==> src/rtl/alu_pkg.sv <==
// Shared definitions for the ALU: default widths and opcode encodings.
package alu_pkg;

    localparam int NB_DATA_DEF   = 8;
    localparam int NB_OPCODE_DEF = 6;

    localparam logic [5:0] OP_ADD = 6'b100000;
    localparam logic [5:0] OP_SUB = 6'b100010;
    localparam logic [5:0] OP_AND = 6'b100100;
    localparam logic [5:0] OP_OR  = 6'b100101;
    localparam logic [5:0] OP_XOR = 6'b100110;
    localparam logic [5:0] OP_NOR = 6'b100111;
    localparam logic [5:0] OP_SRA = 6'b000011;
    localparam logic [5:0] OP_SRL = 6'b000010;

endpackage

==> src/rtl/alu_core.sv <==
// Combinational ALU datapath: result plus carry/borrow and signed overflow.
module alu_core
    import alu_pkg::*;
#(
    parameter int NB_DATA   = NB_DATA_DEF,
    parameter int NB_OPCODE = NB_OPCODE_DEF
) (
    input  logic [NB_DATA-1:0]   i_op_1,
    input  logic [NB_DATA-1:0]   i_op_2,
    input  logic [NB_OPCODE-1:0] i_opcode,
    output logic [NB_DATA-1:0]   o_result,
    output logic                 o_carry,
    output logic                 o_overflow
);

    localparam logic [NB_OPCODE-1:0] C_ADD = NB_OPCODE'(OP_ADD);
    localparam logic [NB_OPCODE-1:0] C_SUB = NB_OPCODE'(OP_SUB);
    localparam logic [NB_OPCODE-1:0] C_AND = NB_OPCODE'(OP_AND);
    localparam logic [NB_OPCODE-1:0] C_OR  = NB_OPCODE'(OP_OR);
    localparam logic [NB_OPCODE-1:0] C_XOR = NB_OPCODE'(OP_XOR);
    localparam logic [NB_OPCODE-1:0] C_NOR = NB_OPCODE'(OP_NOR);
    localparam logic [NB_OPCODE-1:0] C_SRA = NB_OPCODE'(OP_SRA);
    localparam logic [NB_OPCODE-1:0] C_SRL = NB_OPCODE'(OP_SRL);

    localparam int MSB = NB_DATA - 1;

    // The extra top bit of sum is the carry-out; of diff it is the borrow.
    logic [NB_DATA:0] sum;
    logic [NB_DATA:0] diff;

    assign sum  = {1'b0, i_op_1} + {1'b0, i_op_2};
    assign diff = {1'b0, i_op_1} - {1'b0, i_op_2};

    // Operation select; undefined opcodes fall through to all-zero outputs.
    always_comb begin
        o_result   = '0;
        o_carry    = 1'b0;
        o_overflow = 1'b0;
        case (i_opcode)
            C_ADD: begin
                o_result   = sum[NB_DATA-1:0];
                o_carry    = sum[NB_DATA];
                o_overflow = (i_op_1[MSB] == i_op_2[MSB]) && (sum[MSB] != i_op_1[MSB]);
            end
            C_SUB: begin
                o_result   = diff[NB_DATA-1:0];
                o_carry    = diff[NB_DATA];
                o_overflow = (i_op_1[MSB] != i_op_2[MSB]) && (diff[MSB] != i_op_1[MSB]);
            end
            C_AND: o_result = i_op_1 & i_op_2;
            C_OR:  o_result = i_op_1 | i_op_2;
            C_XOR: o_result = i_op_1 ^ i_op_2;
            C_NOR: o_result = ~(i_op_1 | i_op_2);
            // Shift amount is the full unsigned i_op_2, so oversized shifts
            // naturally saturate to sign fill / zero.
            C_SRA: o_result = $signed(i_op_1) >>> i_op_2;
            C_SRL: o_result = i_op_1 >> i_op_2;
            default: o_result = '0;
        endcase
    end

endmodule

==> src/rtl/alu.sv <==
// ALU top: combinational result from alu_core, status flags registered here.
module alu
    import alu_pkg::*;
#(
    parameter int NB_DATA   = NB_DATA_DEF,
    parameter int NB_OPCODE = NB_OPCODE_DEF
) (
    input  logic                 i_clk,
    input  logic                 i_rst_n,
    input  logic [NB_DATA-1:0]   i_op_1,
    input  logic [NB_DATA-1:0]   i_op_2,
    input  logic [NB_OPCODE-1:0] i_opcode,
    output logic [NB_DATA-1:0]   o_result,
    output logic                 o_carry,
    output logic                 o_overflow,
    output logic                 o_zero,
    output logic                 o_negative
);

    logic carry_nxt;
    logic overflow_nxt;

    alu_core #(
        .NB_DATA   (NB_DATA),
        .NB_OPCODE (NB_OPCODE)
    ) u_core (
        .i_op_1     (i_op_1),
        .i_op_2     (i_op_2),
        .i_opcode   (i_opcode),
        .o_result   (o_result),
        .o_carry    (carry_nxt),
        .o_overflow (overflow_nxt)
    );

    // Flags sample the live result each edge, so they trail o_result by one cycle.
    always_ff @(posedge i_clk or negedge i_rst_n) begin
        if (!i_rst_n) begin
            o_carry    <= 1'b0;
            o_overflow <= 1'b0;
            o_zero     <= 1'b0;
            o_negative <= 1'b0;
        end else begin
            o_carry    <= carry_nxt;
            o_overflow <= overflow_nxt;
            o_zero     <= (o_result == '0);
            o_negative <= o_result[NB_DATA-1];
        end
    end

endmodule

==> config.mk <==
export PLATFORM = asap7
export DESIGN_NAME = alu
export DESIGN_NICKNAME = d
export VERILOG_FILES = /design/src/rtl/alu_pkg.sv /design/src/rtl/alu_core.sv /design/src/rtl/alu.sv
export SDC_FILE = /design/constraint.sdc
export NUM_CORES = 1
export LEC_CHECK = 0
export ABC_CLOCK_PERIOD_IN_PS = 419
export BUFFER_PORTS_ARGS = -buffer_cell BUFx2_ASAP7_75t_R
export CORE_ASPECT_RATIO = 2
export CORE_UTILIZATION = 64
export CORNER = BC
export CTS_CLUSTER_DIAMETER = 15
export CTS_CLUSTER_SIZE = 24
export DETAILED_ROUTE_END_ITERATION = 6
export PLACE_DENSITY = 0.9
export SETUP_SLACK_MARGIN = 2.0
export SYNTH_ARGS = -nofsm -noshare
export SYNTH_HDL_FRONTEND = slang
export SYNTH_SLANG_ARGS = --single-unit
==> constraint.sdc <==
# times in ps, capacitances in fF
create_clock -name i_clk -period 419 [get_ports i_clk]
set_input_delay 41.9 -clock i_clk [delete_from_list [all_inputs] [get_ports i_clk]]
set_output_delay 41.9 -clock i_clk [all_outputs]
set_load 1 [all_outputs]
==> run_results.csv, run 1 <==
group,metric,value,unit
hold_path,min_path_type,"in2async",
power,p_per_area,3500,mW/mm^2
synth,ys_seq_area_share,4.45,%
floorplanning,die_y,12.3,um
synth,synthFlopType,"DFFASRHQNx1",
placement,post-dp-hpwl,698,um
synth,avgSynthCellArea,0.107,sq um
setup_path,arrival,296,ps
global_route,grt_overflow,0,
routing,drc,0,
clocking,ctsRootBufferMaster,"BUFx2",
power,p_total,0.000126,W
floorplanning,die_x,7.16,um
power,power_leakage,22.7,nW
setup_path,cp_max_fo,30,
placement,gp_congestion,0.573,
synth,synth_top_cell_by_area,"NAND2x1",
layout,syn2layout_area_growth,5.90,%
clocking,cts_resized,0,
clocking,h-tree-depth,1,
setup_path,crit_path_end,"o_result[6]",
sta,rsz0062_at_grt,"false",
sta,tns,0,ps
synth,ys_warn_count,1,
setup_path,end_kind,"output port",
layout,num-fill-cells,288,
synth,async_flop_share,100,%
layout,multi_input_area,27.6,sq um
setup_path,worst_path_max_delay_cell,"BUFx2",
routing,via_count,3129,
clocking,cts_setup_buffers,0,
clocking,cts.clk_slew.worst_paths,7,ps
routing,postRouteAntennaNets,0,
sta,hold_violations,0,
routing,drtIter0Drc,113,
global_route,grt_use_total,11.8,%
synth,ys_ff_latch,4,
floorplanning,start_util,66.5,%
global_route,grt_pass1_vias,3010,
layout,drive_above_1_share,42.6,%
global_route,grt_pass1_wl,1350,um
setup_path,path_cells,"BUFx2 > AND2x2 > FAx1 > INVx1 > MAJx2 > AO21x1 > MAJx2 > OAI21x1 > XNOR2x2 > OA211x2 > INVx1 > BUFx2",
sta,slew_headroom,72.0,%
placement,buffer_ports.inserted,35,
sta,finalMaxSlewViolations,0,
synth,ys_types,49,
job,maxCapViolations,0,
setup_path,critPathLaunch,"i_op_2[0]",
synth,synthMostInstantiatedCell,"INVx1",
synth,synth_commonest_cells,"39 x INVx1, 29 x NAND2x1, 25 x AND2x2, 19 x AO21x1, 16 x OA21x2",
synth,synth_top_area_share,7.44,%
layout,diodes,0,
power,peakVddDrop,1.71,mV
sta,fin_crit_sh,80.6,%
synth,synth_area_leaders,"NAND2x1 7.4%, AND2x2 6.4%, INVx1 5.0%",
setup_path,max_stage_delay,39,ps
sta,period_needed,338,ps
setup_path,critPathLaunchType,"input port",
setup_path,crit_type,"in2out",
clocking,postCtsHoldBufs,0,
routing,first_pass_iters,4,
floorplanning,dieArea,88.2,sq um
layout,nNetsFinal,359,
clocking,cts_tree,"built",
floorplanning,rows,37,
setup_path,worstPathRequired,377,ps
sta,finalSetupViolCount,0,
sta,max_clock_freq,2960,MHz
sta,worstMarginPinSlew,89.6,ps
floorplanning,core,51.2,sq um
synth,mappedNetlistArea,34.1,sq um
clocking,clock-sinks,4,
layout,ff_latch_area,1.52,sq um
global_route,grt_max_degree,31,
floorplanning,ios,36,
routing,routed_via_density,7.73,
outcome,outcome,"complete, no violations",
routing,wirelength,848,um
clocking,numCtsBuffers,3,
synth,synthCells,320,
routing,wl_per_cell,2.09,um
clocking,cts_buffer_depth,2,
through the flow:
step / util [%] / setup WS (ps) / std cells / hold WS [ps] / cell area, sq um
CTS: 70.4 / 83.7 / 405 / 11.1 / 36.1
floorplan: - / 111 / 323 / 25.0 / 34.2
detailed placement: 70.0 / 83.7 / 402 / 39.4 / 35.9
global route: 70.4 / 75.9 / 405 / 10.2 / 36.1
global placement: 70.0 / 89.6 / 402 / 39.0 / 35.9
finish: 70.4 / 81.2 / 405 / 10.8 / 36.1
sequential cells by signal (all words and copies together), names as in the netlist:
register and count:
o_overflow 1, o_zero 1, o_carry 1, o_negative 1
worst max-delay path: cells and delay by family:
family	cells	cell delay (ps)
AOI/OAI and AO/OA	3	53
adders and majority gates	3	68
and+or+nand+nor	1	30
buffers and inverters	4	75
xor gates and xnor gates	1	25
metal layers:
layer	vias to the layer above	track usage, %	wire length [um]
M7	-	0	0
M2	1640	19.9	221
M1	1187	-	-
M5	0	6.48	73
M6	0	0	0
M3	242	28.2	481
M4	60	1.68	72
power breakdown:
| part | leakage, nW | internal (W) | total [W] | switching, W |
|---|---|---|---|---|
| logic | 22.1 | 0.0000467 | 0.000101 | 0.0000539 |
| clock network | 0.130 | 0.00000941 | 0.0000150 | 0.00000559 |
| registers | 0.425 | 0.0000105 | 0.0000107 | 0.000000236 |
| total | 22.7 | 0.0000666 | 0.000126 | 0.0000597 |
how the worst min path moves through the flow:
| stage | slack [ps] | cells after the start | end |
|---|---|---|---|
| 2_1_floorplan | 25 | 0 | o_carry |
| 6_report | 11 | 1 | o_zero |
| 5_1_grt | 10 | 1 | o_zero |
| 3_5_place_dp | 39 | 1 | o_carry |
| 4_1_cts | 11 | 1 | o_zero |
| 3_3_place_gp | 39 | 1 | o_carry |
cell usage in the layout (no fill, tap or decap), types with 4 or more instances in the layout:
cell type and instances:
AND5x1 5, TIEHIx1 4, OA21x2 16, AND3x1 14, OAI21x1 5, OR2x2 4
AO221x1 7, AO32x1 7, OR3x1 12, OR4x1 9, OA211x2 13, MAJx2 9
AO31x2 4, INVx1 39, DFFASRHQNx1 4, AOI21x1 5, NOR2x1 8, XNOR2x2 10
AO21x1 19, AND2x2 25, OR5x1 8, AND4x1 5, NAND2x1 29, BUFx2 38
logic make-up after synthesis:
family / count (synthesis) / share of synthesized area [%]
adders and majority gates: 11 / 4.66
xor gates and xnor gates: 13 / 6.12
other: 1 / 0.128
DFF: 4 / 4.45
and+or+nand+nor: 125 / 34.6
buffers and inverters: 71 / 14.5
AOI/OAI and AO/OA: 95 / 35.6
cell type report:
class                      count  area share (%)
clock buffer                   3           0.606
inverter                      41            5.21
multi-input combinational    244            76.5
sequential                     4            4.20
tap                           74            5.98
tie                            4           0.485
timing repair buffer          35            7.07
Power figures use the tool's default switching activity.
==> run 2, diff against run 1 <==
Settings changed: ABC_AREA set to 1, ABC_CLOCK_PERIOD_IN_PS 419 to 305, CORE_UTILIZATION 64 to 55, PLACE_DENSITY 0.9 to 0.81.
Clock period 419 ps to 305 ps, I/O delays scaled along.
==> run 2 against run 1 <==
Effect of this change: area after synthesis rose by 15%; final area is 20% higher; clock-buffer cell count unchanged; final cell count grew 20%; via count is 1.7% lower; global-route usage down 1.7 points; first-iteration DRC count is 86% lower; critical path depth stayed put; sequential share of layout area shrank 0.69 points; hold slack worse by 7.3 ps.
==> run_results.csv, run 2 <==
group,metric,value,unit
outcome,outcome,"complete, no violations",
layout,nNetsFinal,426,
synth,synthFlopType,"DFFASRHQNx1",
sta,worstMarginPinSlew,84.5,ps
sta,hold_violations,0,
setup_path,crit_type,"in2out",
power,power.switching,0.000114,W
routing,wirelength,866,um
power,p_per_area,4780,mW/mm^2
global_route,grt_use_m3,26.8,%
power,power_leakage,26.2,nW
setup_path,crit_path_end,"o_result[7]",
setup_path,critPathLaunch,"i_op_2[1]",
routing,drc,0,
global_route,grt_overflow,0,
clocking,cts_tree,"built",
power,power_frac_seq,6.8,%
sta,period_needed,256,ps
synth,synth_top_cell_by_area,"NOR2x1",
floorplanning,start_util,56.8,%
sta,max_clock_freq,3900,MHz
routing,drtIter0Drc,16,
global_route,grt_max_degree,18,
synth,ys_ff_latch,4,
power,swShare,55.0,%
routing,routed_via_density,6.35,
placement,post-dp-hpwl,791,um
placement,buffer_ports.inserted,35,
clocking,postCtsHoldBufs,1,
synth,ys_warn_count,1,
sta,rsz0062_at_grt,"false",
clocking,clock-sinks,4,
floorplanning,rows,43,
synth,mappedNetlistArea,39.2,sq um
setup_path,end_kind,"output port",
routing,wl_per_cell,1.79,um
placement,gp_congestion,0.580,
hold_path,min_path_type,"in2async",
synth,ys_types,37,
clocking,cts_buffer_depth,2,
clocking,cts_resized,0,
synth,synthMostInstantiatedCell,"NOR2x1",
clocking,cts.clk_slew.worst_paths,7,ps
layout,diodes,0,
synth,async_flop_share,100,%
clocking,ctsRootBufferMaster,"BUFx4",
global_route,grt_util_m2,15.9,%
layout,drive_above_1_share,32.2,%
synth,avgSynthCellArea,0.106,sq um
layout,final_common_cell,"NOR2x1",
global_route,grt_pass1_vias,2941,
layout,most-common-layout-cells,"60 x NOR2x1, 45 x NAND2x1, 38 x INVx1",
power,p_int,0.0000929,W
clocking,cts_setup_buffers,0,
synth,ys_seq_area_share,3.87,%
synth,synthCells,369,
routing,via_count,3075,
layout,num-fill-cells,421,
setup_path,cp_max_fo,17,
job,maxCapViolations,0,
power,power.share.clock,15.0,%
power,p_comb_share,78.2,%
floorplanning,core,69.0,sq um
routing,postRouteAntennaNets,0,
sta,finalMaxSlewViolations,0,
global_route,grt_pass1_wl,1390,um
sta,tns,0,ps
sta,fin_crit_sh,84.1,%
clocking,numCtsBuffers,3,
setup_path,arrival,226,ps
routing,first_pass_iters,2,
sta,whs,3.57,ps
floorplanning,ios,36,
setup_path,critPathLaunchType,"input port",
global_route,grt_use_total,10.1,%
layout,syn2layout_area_growth,10.3,%
setup_path,worstPathRequired,275,ps
power,p_total,0.000207,W
power,peakVddDrop,1.88,mV
global_route,gr-usage-m4,1.14,%
sta,slew_headroom,73.6,%
floorplanning,dieArea,111,sq um
floorplanning,die_x,7.97,um
synth,synth_commonest_cells,"60 x NOR2x1, 45 x NAND2x1, 38 x INVx1, 37 x OAI21x1, 36 x AOI21x1",
sta,fin_ws,48.6,ps
synth,synth_area_leaders,"NOR2x1 13%, OAI21x1 11%, AOI21x1 11%",
synth,synth_top_area_share,13.4,%
global_route,top_usage_layer,"M3",
floorplanning,die_y,13.9,um
clocking,h-tree-depth,1,
sta,finalSetupViolCount,0,
placement,dp_slack,53.4,ps
[run 2: logic make-up after synthesis]
logic type                 count (synthesis)  share of synthesized area, %
and+or+nand+nor                          175                          47.5
AOI/OAI and AO/OA                        108                          32.2
buffers and inverters                     70                          11.7
xor gates and xnor gates                   8                          3.28
DFF                                        4                          3.87
adders and majority gates                  3                          1.38
other                                      1                         0.112
[run 2: power by group through the flow]
stage,logic [W],registers (W),clock network [W]
floorplan,0.000140,0.0000142,0
global placement,0.000160,0.0000142,0
detailed placement,0.000161,0.0000142,0
CTS,0.000162,0.0000140,0.0000311
global route,0.000168,0.0000140,0.0000324
finish,0.000162,0.0000140,0.0000310
[run 2: worst max-delay path, cell delays in order]
cell and delay (ps):
BUFx2 38, NOR2x1 14, INVx1 17, AOI21x1 10
OAI21x1 18, INVx1 14, NAND2x2 13, NAND2x2 10
NOR2x1 9, OAI21x1 11, NAND2x2 15, BUFx2 16
[run 2: final cells by class]
class                   count  area (sq um)  area share (%)
clock buffers               3         0.306           0.709
inverters                  55          2.87            6.65
tie cells                   4         0.175           0.405
well taps                  86          2.51            5.80
flip-flops and latches      4          1.52            3.51
repair buffers             38          2.80            6.48
multi-input cells         294          33.0            76.5
[run 2: how the worst min path moves through the flow]
stage,start,end,cells past startpoint
finish,i_rst_n,o_carry,2
global route,i_rst_n,o_carry,2
CTS,i_rst_n,o_carry,2
detailed placement,i_rst_n,o_overflow,1
global placement,i_rst_n,o_negative,1
floorplan,i_rst_n,o_carry,0
[run 2: per-stage QoR]
stage | util, % | cells | instance area, sq um
2_1_floorplan | - | 372 | 39.3
3_3_place_gp | 62.1 | 480 | 42.8
3_5_place_dp | 62.1 | 480 | 42.8
4_1_cts | 62.7 | 484 | 43.2
5_1_grt | 62.7 | 484 | 43.2
6_report | 62.7 | 484 | 43.2
[run 2: layer usage]
metal / vias up / wire length [um]
M7: - / 0
M6: 0 / 0
M5: 0 / 45
M4: 35 / 45
M3: 139 / 551
M2: 1671 / 224
M1: 1230 / -
==> run 3, diff against run 2 <==
Settings changed: ABC_CLOCK_PERIOD_IN_PS 305 to 209.
Clock period 305 ps to 209 ps, I/O delays scaled along.
==> run 3 against run 2 <==
Effect of this change: non-clock buffer count rose by 74; highest routed layer unchanged; wire length rose by 15%; critical endpoint is now o_result[4]; sequential share of layout area fell by 0.54 points; setup slack got worse by 45 ps; clock-buffer cell count did not move; die area did not move; critical path depth fell by 2; sequential cell count did not move; combinational power rose by 80%.
==> run_results.csv, run 3 (synthesis results as in run 2) <==
group,metric,value,unit
setup_path,path_cells,"BUFx2 > AND2x4 > FAx1 > AO21x1 > AOI21x1 > XOR2x2 > NOR2x1 > NOR3x1 > NAND2x2 > BUFx2",
setup_path,critPathLaunchType,"input port",
power,power.switching,0.000182,W
setup_path,critPathLaunch,"i_op_1[0]",
setup_path,crit_buf_inv,2,
power,p_comb_share,81.5,%
sta,period_needed,205,ps
routing,drc,0,
sta,fin_crit_sh,98.2,%
power,peakVddDrop,3.01,mV
sta,worstMarginPinSlew,47.9,ps
routing,routed_via_density,6.17,
floorplanning,core,69.0,sq um
setup_path,worstPathRequired,188,ps
setup_path,cp_top_family,"simple AND/OR/NAND/NOR gates",
layout,drive_above_1_share,45.1,%
power,power_frac_seq,5.7,%
setup_path,crit_path_frequent_cell,"BUFx2",
clocking,cts_buffer_depth,2,
global_route,grt_use_total,11.0,%
setup_path,worst_path_max_delay_cell,"XOR2x2",
setup_path,arrival,184,ps
floorplanning,die_y,13.9,um
sta,hold_violations,0,
floorplanning,die_x,7.97,um
floorplanning,dieArea,111,sq um
sta,tns,0,ps
power,swShare,50.9,%
sta,rsz0062_at_grt,"true",
clocking,numCtsBuffers,3,
routing,via_count,3441,
power,p_per_area,7000,mW/mm^2
layout,most-common-layout-cells,"69 x BUFx3, 55 x NOR2x1, 42 x NAND2x1",
layout,nNetsFinal,500,
placement,dp.cells,536,
clocking,cts_tree,"built",
power,power_leakage,34.5,nW
sta,finalSetupViolCount,0,
hold_path,min_path_type,"in2async",
routing,first_pass_iters,2,
global_route,grt_overflow,0,
layout,final_common_cell,"BUFx3",
layout,fin_area,51.1,sq um
layout,num-fill-cells,362,
global_route,grt_max_degree,14,
setup_path,cp_max_fo,3,
floorplanning,start_util,56.8,%
sta,max_clock_freq,4870,MHz
clocking,clock-sinks,4,
placement,place_area,48.3,sq um
power,p_int,0.000176,W
clocking,cts.clk_slew.worst_paths,8,ps
routing,wirelength,998,um
routing,wl_per_cell,1.79,um
layout,fin_cells,558,
layout,syn2layout_area_growth,30.5,%
clocking,h-tree-depth,1,
job,maxCapViolations,0,
layout,diodes,0,
floorplanning,ios,36,
routing,postRouteAntennaNets,0,
power,p_total,0.000358,W
power,power.share.clock,12.8,%
placement,post-dp-hpwl,861,um
global_route,grt_pass1_vias,3346,
routing,drtIter0Drc,17,
placement,gp_congestion,0.565,
outcome,outcome,"complete, no violations",
setup_path,crit_type,"in2out",
floorplanning,rows,43,
sta,slew_headroom,85.0,%
clocking,ctsRootBufferMaster,"BUFx4",
sta,finalMaxSlewViolations,0,
setup_path,max_stage_delay,28,ps
global_route,grt_pass1_wl,1510,um
placement,buffer_ports.inserted,35,
setup_path,end_kind,"output port",
==> run 3: changes by cell type in the layout (fill, tap and decap cells not counted), sizes merged <==
cell  before  now
BUF       41  115
==> run 3: cell type report <==
class	count	area, sq um	share of cell area, %
multi-input combinational	294	33.6	65.8
clock buffer	3	0.306	0.599
sequential	4	1.52	2.97
tie	4	0.175	0.342
timing repair buffer	112	10.1	19.7
inverter	55	2.93	5.73
tap	86	2.51	4.91
==> run 3: worst min-delay path, cell delays in order <==
cell and delay (ps):
BUFx2 10, BUFx2 11, BUFx2 16
==> run 3: through the flow <==
| step | setup WS [ps] | hold WS [ps] | util [%] |
|---|---|---|---|
| 2_1_floorplan | -3.23 | 4.00 | - |
| 3_3_place_gp | -3.38 | 18.1 | 70.0 |
| 3_5_place_dp | -7.01 | 19.1 | 70.0 |
| 4_1_cts | 0.635 | 4.93 | 71.4 |
| 5_1_grt | -0.961 | 5.42 | 74.1 |
| 6_report | 3.70 | 5.40 | 74.1 |
==> run 3: path summary, 6_finish.rpt <==
| kind | depth (start not counted) | end |
|---|---|---|
| min | 3 | o_carry |
| max | 10 | o_result[4] |
| max in group asynchronous | 3 | o_overflow |
| min in group i_clk | 3 | o_carry |
==> run 3: repair_timing <==
item,4_1_cts,5_1_grt
endpoints found under the hold margin,4,0
resized for setup,6,20
hold buffers,2,0
endpoints found under the setup margin,4,7
setup buffers,4,13
cloned,0,0
pin swaps,7,34
==> run 3: metal layers <==
layer	track usage [%]	wire length, um
M2	17.1	258
M3	29.2	620
M4	1.18	57
M5	4.10	62
M6	0	0
M7	0	0
==> run 3: power groups by stage <==
stage	Combinational, W	Clock (W)	Sequential, W
2_1_floorplan	0.000207	0	0.0000207
5_1_grt	0.000301	0.0000478	0.0000207
3_5_place_dp	0.000271	0	0.0000208
4_1_cts	0.000278	0.0000461	0.0000206
6_report	0.000292	0.0000457	0.0000206
3_3_place_gp	0.000267	0	0.0000207
